==> src/rtl/timer_scheduler_if.sv <==
// Request/acknowledge and status bundle between the timer scheduler and its requesters.
interface timer_scheduler_if #(
  parameter int WIDTH = 16
);
  logic               msTick;
  logic [3:0]         req;
  logic [4*WIDTH-1:0] reqPeriod;
  logic [3:0]         reqPeriodic;
  logic [3:0]         cancel;
  logic [3:0]         ack;
  logic [3:0]         active;
  logic [3:0]         expire;

  modport master (
    output msTick, req, reqPeriod, reqPeriodic, cancel,
    input  ack, active, expire
  );

  modport slave (
    input  msTick, req, reqPeriod, reqPeriodic, cancel,
    output ack, active, expire
  );
endinterface

==> src/rtl/timer_scheduler.sv <==
// Four-channel millisecond timer: round-robin load arbitration, one-shot or
// auto-reload countdown on msTick rising edges, per-channel cancel.
module timer_scheduler #(
  parameter int WIDTH = 16,
  parameter int NCH   = 4
) (
  input  logic              clk,
  input  logic              reset,
  timer_scheduler_if.slave  bus
);

  localparam int PW = $clog2(NCH);

  typedef logic [WIDTH-1:0] cnt_t;
  typedef logic [PW-1:0]    ptr_t;

  logic             tick_prev_q, tick_prev_d;
  logic             strobe_q, strobe_d;
  ptr_t             rr_ptr_q, rr_ptr_d;
  logic [NCH-1:0]   ack_q, ack_d;
  logic [NCH-1:0]   active_q, active_d;
  logic [NCH-1:0]   expire_q, expire_d;
  logic [NCH-1:0]   periodic_q, periodic_d;
  cnt_t             count_q [NCH];
  cnt_t             count_d [NCH];
  cnt_t             reload_q [NCH];
  cnt_t             reload_d [NCH];

  logic [NCH-1:0]   eligible;
  logic [NCH-1:0]   grant;
  logic             grant_vld;
  ptr_t             grant_idx;
  ptr_t             idx_v;
  cnt_t             period_v;

  // Round-robin search upward from the pointer; pointer arithmetic wraps naturally.
  always_comb begin
    eligible  = bus.req & ~ack_q;
    grant_vld = 1'b0;
    grant_idx = '0;
    idx_v     = '0;
    grant     = '0;
    for (int unsigned k = 0; k < NCH; k++) begin
      idx_v = rr_ptr_q + ptr_t'(k);
      if (!grant_vld && eligible[idx_v]) begin
        grant_vld = 1'b1;
        grant_idx = idx_v;
      end
    end
    if (grant_vld) grant[grant_idx] = 1'b1;
  end

  always_comb begin
    tick_prev_d = bus.msTick;
    strobe_d    = bus.msTick & ~tick_prev_q;
    rr_ptr_d    = grant_vld ? grant_idx + ptr_t'(1) : rr_ptr_q;
    ack_d       = grant;
    expire_d    = '0;
    active_d    = active_q;
    periodic_d  = periodic_q;
    count_d     = count_q;
    reload_d    = reload_q;
    period_v    = '0;
    for (int unsigned i = 0; i < NCH; i++) begin
      period_v = bus.reqPeriod[i*WIDTH +: WIDTH];
      if (grant[i]) begin
        count_d[i]    = period_v;
        reload_d[i]   = period_v;
        periodic_d[i] = bus.reqPeriodic[i];
        active_d[i]   = (period_v != '0);
      end else if (strobe_q && active_q[i] && !bus.cancel[i]) begin
        if (count_q[i] > cnt_t'(1)) begin
          count_d[i] = count_q[i] - cnt_t'(1);
        end else begin
          expire_d[i] = 1'b1;
          if (periodic_q[i]) count_d[i] = reload_q[i];
          else               active_d[i] = 1'b0;
        end
      end
      // Cancel overrides both a concurrent load and a pending expiry.
      if (bus.cancel[i]) active_d[i] = 1'b0;
    end
  end

  always_ff @(posedge clk or posedge reset) begin
    if (reset) begin
      tick_prev_q <= 1'b1;
      strobe_q    <= 1'b0;
      rr_ptr_q    <= '0;
      ack_q       <= '0;
      active_q    <= '0;
      expire_q    <= '0;
      periodic_q  <= '0;
      for (int unsigned i = 0; i < NCH; i++) begin
        count_q[i]  <= '0;
        reload_q[i] <= '0;
      end
    end else begin
      tick_prev_q <= tick_prev_d;
      strobe_q    <= strobe_d;
      rr_ptr_q    <= rr_ptr_d;
      ack_q       <= ack_d;
      active_q    <= active_d;
      expire_q    <= expire_d;
      periodic_q  <= periodic_d;
      count_q     <= count_d;
      reload_q    <= reload_d;
    end
  end

  assign bus.ack    = ack_q;
  assign bus.active = active_q;
  assign bus.expire = expire_q;

endmodule
==> src/flat_wrapper.sv <==
// flat-port wrapper written by rule: the top's interface ports become plain ports
module timer_scheduler_flat 
#(
  parameter int WIDTH = 16,
  parameter int NCH   = 4
)
  (clk, reset, bus_msTick, bus_req, bus_reqPeriod, bus_reqPeriodic, bus_cancel, bus_ack, bus_active, bus_expire);
  timer_scheduler_if #(.WIDTH(WIDTH)) bus_i ();
  input  logic clk;
  input  logic reset;
  input wire logic [$bits(bus_i.msTick)-1:0] bus_msTick;
  input wire logic [$bits(bus_i.req)-1:0] bus_req;
  input wire logic [$bits(bus_i.reqPeriod)-1:0] bus_reqPeriod;
  input wire logic [$bits(bus_i.reqPeriodic)-1:0] bus_reqPeriodic;
  input wire logic [$bits(bus_i.cancel)-1:0] bus_cancel;
  output wire logic [$bits(bus_i.ack)-1:0] bus_ack;
  output wire logic [$bits(bus_i.active)-1:0] bus_active;
  output wire logic [$bits(bus_i.expire)-1:0] bus_expire;
  assign bus_i.msTick = bus_msTick;
  assign bus_i.req = bus_req;
  assign bus_i.reqPeriod = bus_reqPeriod;
  assign bus_i.reqPeriodic = bus_reqPeriodic;
  assign bus_i.cancel = bus_cancel;
  assign bus_ack = bus_i.ack;
  assign bus_active = bus_i.active;
  assign bus_expire = bus_i.expire;
  timer_scheduler #(.WIDTH(WIDTH), .NCH(NCH)) u_core (.clk(clk), .reset(reset), .bus(bus_i));
endmodule
==> config.mk <==
export PLATFORM = ihp-sg13g2
export DESIGN_NAME = timer_scheduler_flat
export DESIGN_NICKNAME = d
export VERILOG_FILES = /design/src/rtl/timer_scheduler_if.sv /design/src/rtl/timer_scheduler.sv /design/src/flat_wrapper.sv
export SDC_FILE = /design/constraint.sdc
export NUM_CORES = 1
export LEC_CHECK = 0
export ABC_AREA = 1
export BUFFER_PORTS_ARGS = -buffer_cell sg13g2_buf_1
export CAP_MARGIN = 20
export CORE_ASPECT_RATIO = 0.7
export CORE_MARGIN = 24
export CORE_UTILIZATION = 48
export DETAILED_ROUTE_END_ITERATION = 12
export PLACE_DENSITY = 0.65
export SLEW_MARGIN = 5
export SYNTH_ARGS = -nofsm -noshare
export SYNTH_HDL_FRONTEND = slang
export SYNTH_SLANG_ARGS = --single-unit
==> constraint.sdc <==
create_clock -name clk -period 3.94 [get_ports clk]
set_input_delay 0.985 -clock clk [delete_from_list [all_inputs] [get_ports clk]]
set_output_delay 0.985 -clock clk [all_outputs]
set_load 0.01 [all_outputs]
# Word-level counts from Yosys, hierarchy flattened
# Cells that the tools add are included.
classes:
  addsub: 8
  multipliers: 0
  n_div: 0
  n_lt_le_gt_ge: 10
  eq_ne: 8
  n_shift: 0
  n_mux: 67
  n_bitwise: 4
  reduce_logical: 43
op_table:
  columns: ["operator", "n"]
  rows:
  - ["16-bit 2-to-1 mux", 16]
  - ["16-bit by 1-bit greater-than comparator with 1-bit output, second input constant", 4]
  - ["16-bit nonzero test", 4]
  - ["16-bit by 1-bit subtractor with 16-bit output, second input constant", 4]
  - ["1-bit 2-to-1 mux", 41]
  - ["3-bit by 2-bit != test with 1-bit output, second input constant", 8]
  - ["3-bit nonzero test", 8]
  - ["2-bit by 3-bit < comparator with 1-bit output, second input constant", 5]
  - ["1-bit logical AND", 12]
  - ["3-bit AND reduction", 4]
  - ["1-bit binary-select mux with 2-bit select", 4]
  - ["2-bit 2-to-1 mux", 4]
  - ["2-bit AND reduction", 4]
  - ["2-bit nonzero test", 4]
  - ["1-bit logical NOT", 7]
  - ["2-bit by 1-bit adder with 2-bit output, second input constant", 2]
  - ["2-bit adder, second input constant", 2]
  - ["4-bit bitwise AND", 1]
  - ["4-bit 2-to-1 mux", 1]
  - ["4-bit inverter", 1]
  - ["1-bit demux with 2-bit select", 1]
  - ["2-bit by 1-bit greater-or-equal comparator with 1-bit output, second input constant", 1]
  - ["1-bit bitwise AND", 1]
  - ["1-bit inverter", 1]
totals:
  register_bits: 148
  latch_bits: 0
  ramBits: 0
  mem_bits_ro: 0
  inputBits: 79
  out_inout_bits: 12
  word_cells: 161
  mem_count: 0

# Logic depth before layout (Yosys ltp)
depth:
  depth_word: 21
  mapped_depth: 18
  ltp_nobuf: 15

# Worst setup path after synthesis
# OpenSTA, ideal clock, no wires.
synth_path:
  path_kind: "input -> register"
  startpoint: "in bus_req[3]"
  endpoint: "reg u_core.reload_q[41] in the netlist's numbering"
  setup_ns: 0.122
  arrival_ns: 1.971
  t_required_ns: 3.818
  path_slack_ns: 1.848
  stages: 12
  path_buffers: 3
  cell_sequence: "nand3_1 > nand2_1 > nor2_2 > inv_1 > nand3_1 > nand2_2 > nand2_2 > nor2_2 > buf_8 > buf_8 > buf_8 > mux2_1"
synth_between:
  elab_chain_len: 18
  elab_cells_between_ends: 29
  classes_between: "order compare: 2; mux: 19; bitwise: 1; reduce/logical: 7"
synth_rtl:
  columns: ["element", "line_no", "rtl"]
  rows:
  - ["start: declaration", "flat_wrapper.sv:12", "input wire logic [$bits(bus_i.req)-1:0] bus_req;"]
  - ["4-bit bitwise AND *", "timer_scheduler.sv:38", "eligible = bus.req & ~ack_q;"]
  - ["1-bit binary-select mux with 2-bit select", "timer_scheduler.sv:45", "if (!grant_vld && eligible[idx_v]) begin"]
  - ["1-bit 2-to-1 mux (implied by the code)", "timer_scheduler.sv:45", null]
  - ["1-bit 2-to-1 mux", "timer_scheduler.sv:45", null]
  - ["1-bit logical NOT", "timer_scheduler.sv:45", null]
  - ["1-bit logical AND", "timer_scheduler.sv:45", null]
  - ["1-bit 2-to-1 mux", "timer_scheduler.sv:45", null]
  - ["1-bit logical NOT", "timer_scheduler.sv:45", null]
  - ["(+2 left out)", null, null]
  - ["1-bit logical NOT", "timer_scheduler.sv:45", null]
  - ["1-bit logical AND", "timer_scheduler.sv:45", null]
  - ["2-bit 2-to-1 mux", "timer_scheduler.sv:45", null]
  - ["2-bit by 3-bit < comparator with 1-bit output (implied by the code) / 2-bit by 1-bit greater-or-equal comparator with 1-bit output (equally long branches)", "timer_scheduler.sv:50", "if (grant_vld) grant[grant_idx] = 1'b1;"]
  - ["1-bit logical AND (implied by the code)", "timer_scheduler.sv:50", null]
  - ["1-bit 2-to-1 mux (implied by the code)", "timer_scheduler.sv:50", null]
  - ["1-bit demux with 2-bit select", "timer_scheduler.sv:50", null]
  - ["4-bit 2-to-1 mux *", "timer_scheduler.sv:50", null]
  - ["end signal: assignment", "timer_scheduler.sv:107", "reload_q <= reload_d;"]
  - ["end: declaration", "timer_scheduler.sv:26", "cnt_t reload_q [NCH];"]
# Every way passes the cells marked *; elsewhere a longest branch is shown, timed or not. The select of a mux whose other input is x is not followed.
# A chain may end at the register's enable or synchronous reset.

# Final worst setup path
layout_path:
  startpoint: "in bus_req[1]"
  endpoint: "reg u_core.count_q[45] in the netlist's numbering"
layout_between:
  elab_chain_len: 20
  elab_cells_between_ends: 33
  classes_between: "order compare: 2; mux: 20; bitwise: 1; reduce/logical: 10"
layout_rtl:
  columns: ["element", "line_no", "rtl"]
  rows:
  - ["4-bit bitwise AND *", "timer_scheduler.sv:38", null]
  - ["1-bit binary-select mux with 2-bit select", "timer_scheduler.sv:45", null]
  - ["1-bit 2-to-1 mux (implied by the code)", "timer_scheduler.sv:45", null]
  - ["1-bit 2-to-1 mux", "timer_scheduler.sv:45", null]
  - ["1-bit logical NOT", "timer_scheduler.sv:45", null]
  - ["1-bit logical AND", "timer_scheduler.sv:45", null]
  - ["1-bit 2-to-1 mux", "timer_scheduler.sv:45", null]
  - ["1-bit logical NOT", "timer_scheduler.sv:45", null]
  - ["(+4 left out)", null, null]
  - ["2-bit 2-to-1 mux", "timer_scheduler.sv:45", null]
  - ["2-bit by 3-bit < comparator with 1-bit output (implied by the code) / 2-bit by 1-bit greater-or-equal comparator with 1-bit output (equally long branches)", "timer_scheduler.sv:50", null]
  - ["1-bit logical AND (implied by the code)", "timer_scheduler.sv:50", null]
  - ["1-bit 2-to-1 mux (implied by the code)", "timer_scheduler.sv:50", null]
  - ["1-bit demux with 2-bit select", "timer_scheduler.sv:50", null]
  - ["4-bit 2-to-1 mux *", "timer_scheduler.sv:50", null]
  - ["3-bit nonzero test (no line) / 2-bit nonzero test (equally long branches)", null, null]
  - ["2-bit AND reduction (no line)", null, null]
  - ["end signal: assignment", "timer_scheduler.sv:106", "count_q <= count_d;"]
  - ["end: declaration", "timer_scheduler.sv:24", "cnt_t count_q [NCH];"]
# Marks and branches as above.

==> impl_metrics.yaml <==
outcome:
  status: "finished, violations left"
  failed_checks: "max-fanout violations"
sta:
  fanout_violations: 1
  tightestPinTransition_ns: 0.402
  final.period_utilization_pct: 62.2
  fin_tns_setup_ns: 0
  setup_viol_count_final: 0
  final-hold-violation-count: 0
  rsz0062_at_grt: "no"
  timing.slew.headroom_pct: 84.0
  fin_skew_ns: 0.0177
  total_count_of_max_transition_violations_in_the_final_report: 0
  fmax_mhz: 408
  fin_crit_ns: 2.45
critical_path:
  path_class: "in2reg"
  r2r_end: "u_core.count_q[5]"
  start_of_the_worst_register_to_register_path: "u_core.count_q[9]"
  largest_driver_fanout_on_the_critical_path: 8
  crit_path_cell_trace: "buf_1 -> nand3_1 -> nand2_1 -> nor2_2 -> inv_1 -> nand3_1 -> nand2_2 -> nand2_2 -> nor2_2 -> buf_1 -> nor2_2 -> buf_1 -> inv_2 -> buf_1 -> nand2_1 -> nand2_1"
  worst_ep_required_time_ns: 4.20
  critical_path.most_common_cell: "sg13g2_buf_1"
  worstPathBufferInverterCount: 6
  critPathArrivalTime_ns: 2.71
  r2r.worst_path.cells: 11
  reg2reg_setup_slack_ns: 1.60
  setup.worst_path.end_class: "flop"
  critPathSlowestCell: "sg13g2_buf_1"
  cpPeakStageDelay_ns: 0.22
  path_delay_family: "simple AND/OR/NAND/NOR gates"
  crit_start: "bus_req[1]"
  critical_path_depth: 16
  start_kind: "input port"
  setup.worst_path.end: "u_core.count_q[45]"
clock_network:
  cts.sinks: 148
  clk_pin_slew_ns: 0.03
  htreeDepth: 5
  ctsLongestPathBuffers: 3
  cts_tree: "built"
  cts-root-buf: "sg13g2_buf_8"
  post_cts_hold_buffer_count: 0
  cts_post_setup_buffers_inserted: 0
  clk_latency_ns: 0.38
  post_cts.resized_instances: 0
  numCtsBuffers: 49
job:
  max-cap-violations: 0
min_path:
  hp-class: "reg2reg"
floorplanning:
  floorplan.initialDensity_pct: 50.0
  coreArea_um2: 30700
  die_width_um: 262
  nWellTaps: 0
  design.die.area_um2: 51700
  num_io_pins: 91
  die_y_um: 198
  placementRows: 38
drt:
  viasPerCell: 5.91
  detail_route.wl_per_cell_um: 23.8
  dr_vias: 7608
  remaining_drc_errors: 0
  metal4_wire_len_um: 541
  wl_metal2_um: 14600
  firstDrtPassIters: 4
  route.antenna.remaining_nets: 0
  detailedRoute.firstIterationViolations: 303
  route.final.wire_length_um: 30700
  dr_wl_metal3_um: 15500
cells_and_area:
  antennaDiodeCount: 0
  net_count_of_the_finished_layout: 1356
  multiInputGateArea_um2: 6680
  ff_latch_area_um2: 7250
  layout.cells.most_common: "sg13g2_nand2_1"
  fill_cells: 1757
  drive_gt1_share_pct: 6.92
  mostFrequentLayoutCells: "sg13g2_nand2_1, sg13g2_buf_1, sg13g2_dfrbpq_1, sg13g2_inv_1, sg13g2_o21ai_1"
  area_growth_syn_to_layout_pct: 14.2
global_routing:
  overflow_left_after_global_routing: 0
  grt_first_pass_wirelength_um: 49300
  grt_max_degree: 17
  grt_util_all_layers_pct: 7.97
  grt_pass1_vias: 7992
  number_of_antenna_violations_at_the_first_check_in_global_routing: 0
logic_synthesis:
  synth.cell_area_um2: 15400
  ys.flop_type: "sg13g2_dfrbpq_1"
  avgSynthCellArea_um2: 13.9
  synth_seq_area_share_pct: 47.2
  synth_nets: 1184
  postSynthRegisterBits: 148
  synthesized_instance_count: 1105
  yosys_warnings: 1
  synth_cell_type_count: 30
placed_design:
  gp_congestion: 0.518
  detailed_place_hpwl_um: 23600
  portBuffers: 90
## sequential cells by signal, summed over array words and instances, names as in the netlist
| signal | cells |
|---|---|
| u_core.count_q | 64 |
| u_core.bus.ack | 4 |
| u_core.bus.active | 4 |
| u_core.periodic_q | 4 |
| u_core.bus.expire | 4 |
| u_core.reload_q | 64 |
| u_core.tick_prev_q | 1 |
| u_core.rr_ptr_q | 2 |
| u_core.strobe_q | 1 |
## cell type report
cell class                 count  share of cell area (%)
inverter                     138                    4.46
multi-input combinational    769                    38.1
sequential                   148                    41.4
timing repair buffer         171                    7.09
clock buffer                  49                    8.58
clock inverter                12                   0.373
## Yosys cell counts (all sizes together) (5+ instances only)
| master | instances | area share [%] |
|---|---|---|
| nand3 | 82 | 4.8 |
| inv | 138 | 5.1 |
| and2 | 5 | 0.30 |
| xor2 | 5 | 0.47 |
| o21ai | 130 | 7.7 |
| nand3b | 12 | 0.99 |
| nor3 | 14 | 0.92 |
| nand2 | 299 | 15 |
| buf | 50 | 4.2 |
| nor2b | 8 | 0.47 |
| a21oi | 50 | 3.0 |
| nand2b | 14 | 0.83 |
| dfrbpq | 148 | 47 |
| nor2 | 77 | 3.9 |
| a22oi | 16 | 1.1 |
| nor4 | 23 | 1.6 |
| a21o | 16 | 1.3 |
| nand4 | 7 | 0.50 |
## tightest hold or removal path, stage by stage (launching register included)
cell and delay [ns]:
sg13g2_dfrbpq_1 0.16, sg13g2_nand2_1 0.03, sg13g2_inv_1 0.03
## per-stage QoR
step | utilization, % | hold slack [ns] | setup slack (ns) | instance area, um2 | cells
2_1_floorplan | - | 0.239 | 0.224 | 15400 | 1105
3_3_place_gp | 52.0 | 0.249 | 1.24 | 16000 | 1226
3_5_place_dp | 52.0 | 0.253 | 1.14 | 16000 | 1226
4_1_cts | 57.1 | 0.259 | 1.53 | 17500 | 1287
5_1_grt | 57.1 | 0.269 | 1.34 | 17500 | 1287
6_report | 57.1 | 0.256 | 1.49 | 17500 | 1287
## cells by family after synthesis
family | synth area share, %
DFF | 47.2
and+or+nand+nor | 29.2
xor gates and xnor gates | 0.756
muxes | 0.473
buffers and inverters | 9.25
AOI/OAI and AO/OA | 13.1
## how the worst min path moves through the flow
stage | from | slack (ns) | cells past startpoint | to
after floorplan | u_core.tick_prev_q | 0.24 | 2 | u_core.strobe_q
after global placement | u_core.tick_prev_q | 0.25 | 2 | u_core.strobe_q
after detailed placement | u_core.tick_prev_q | 0.25 | 2 | u_core.strobe_q
after CTS | u_core.tick_prev_q | 0.26 | 2 | u_core.strobe_q
after global routing | u_core.tick_prev_q | 0.27 | 2 | u_core.strobe_q
final | u_core.tick_prev_q | 0.26 | 2 | u_core.strobe_q
## metal layers
layer	share of wire (%)	vias to the layer above	GRT usage [%]
Metal5	0	-	0
Metal4	1.8	0	0
Metal1	-	4074	-
Metal3	51	96	14.5
Metal2	48	3438	17.7
Power is left out: the tool's default activity adds up to more than one toggle a clock period on the data nets, which glitch-free logic cannot reach.
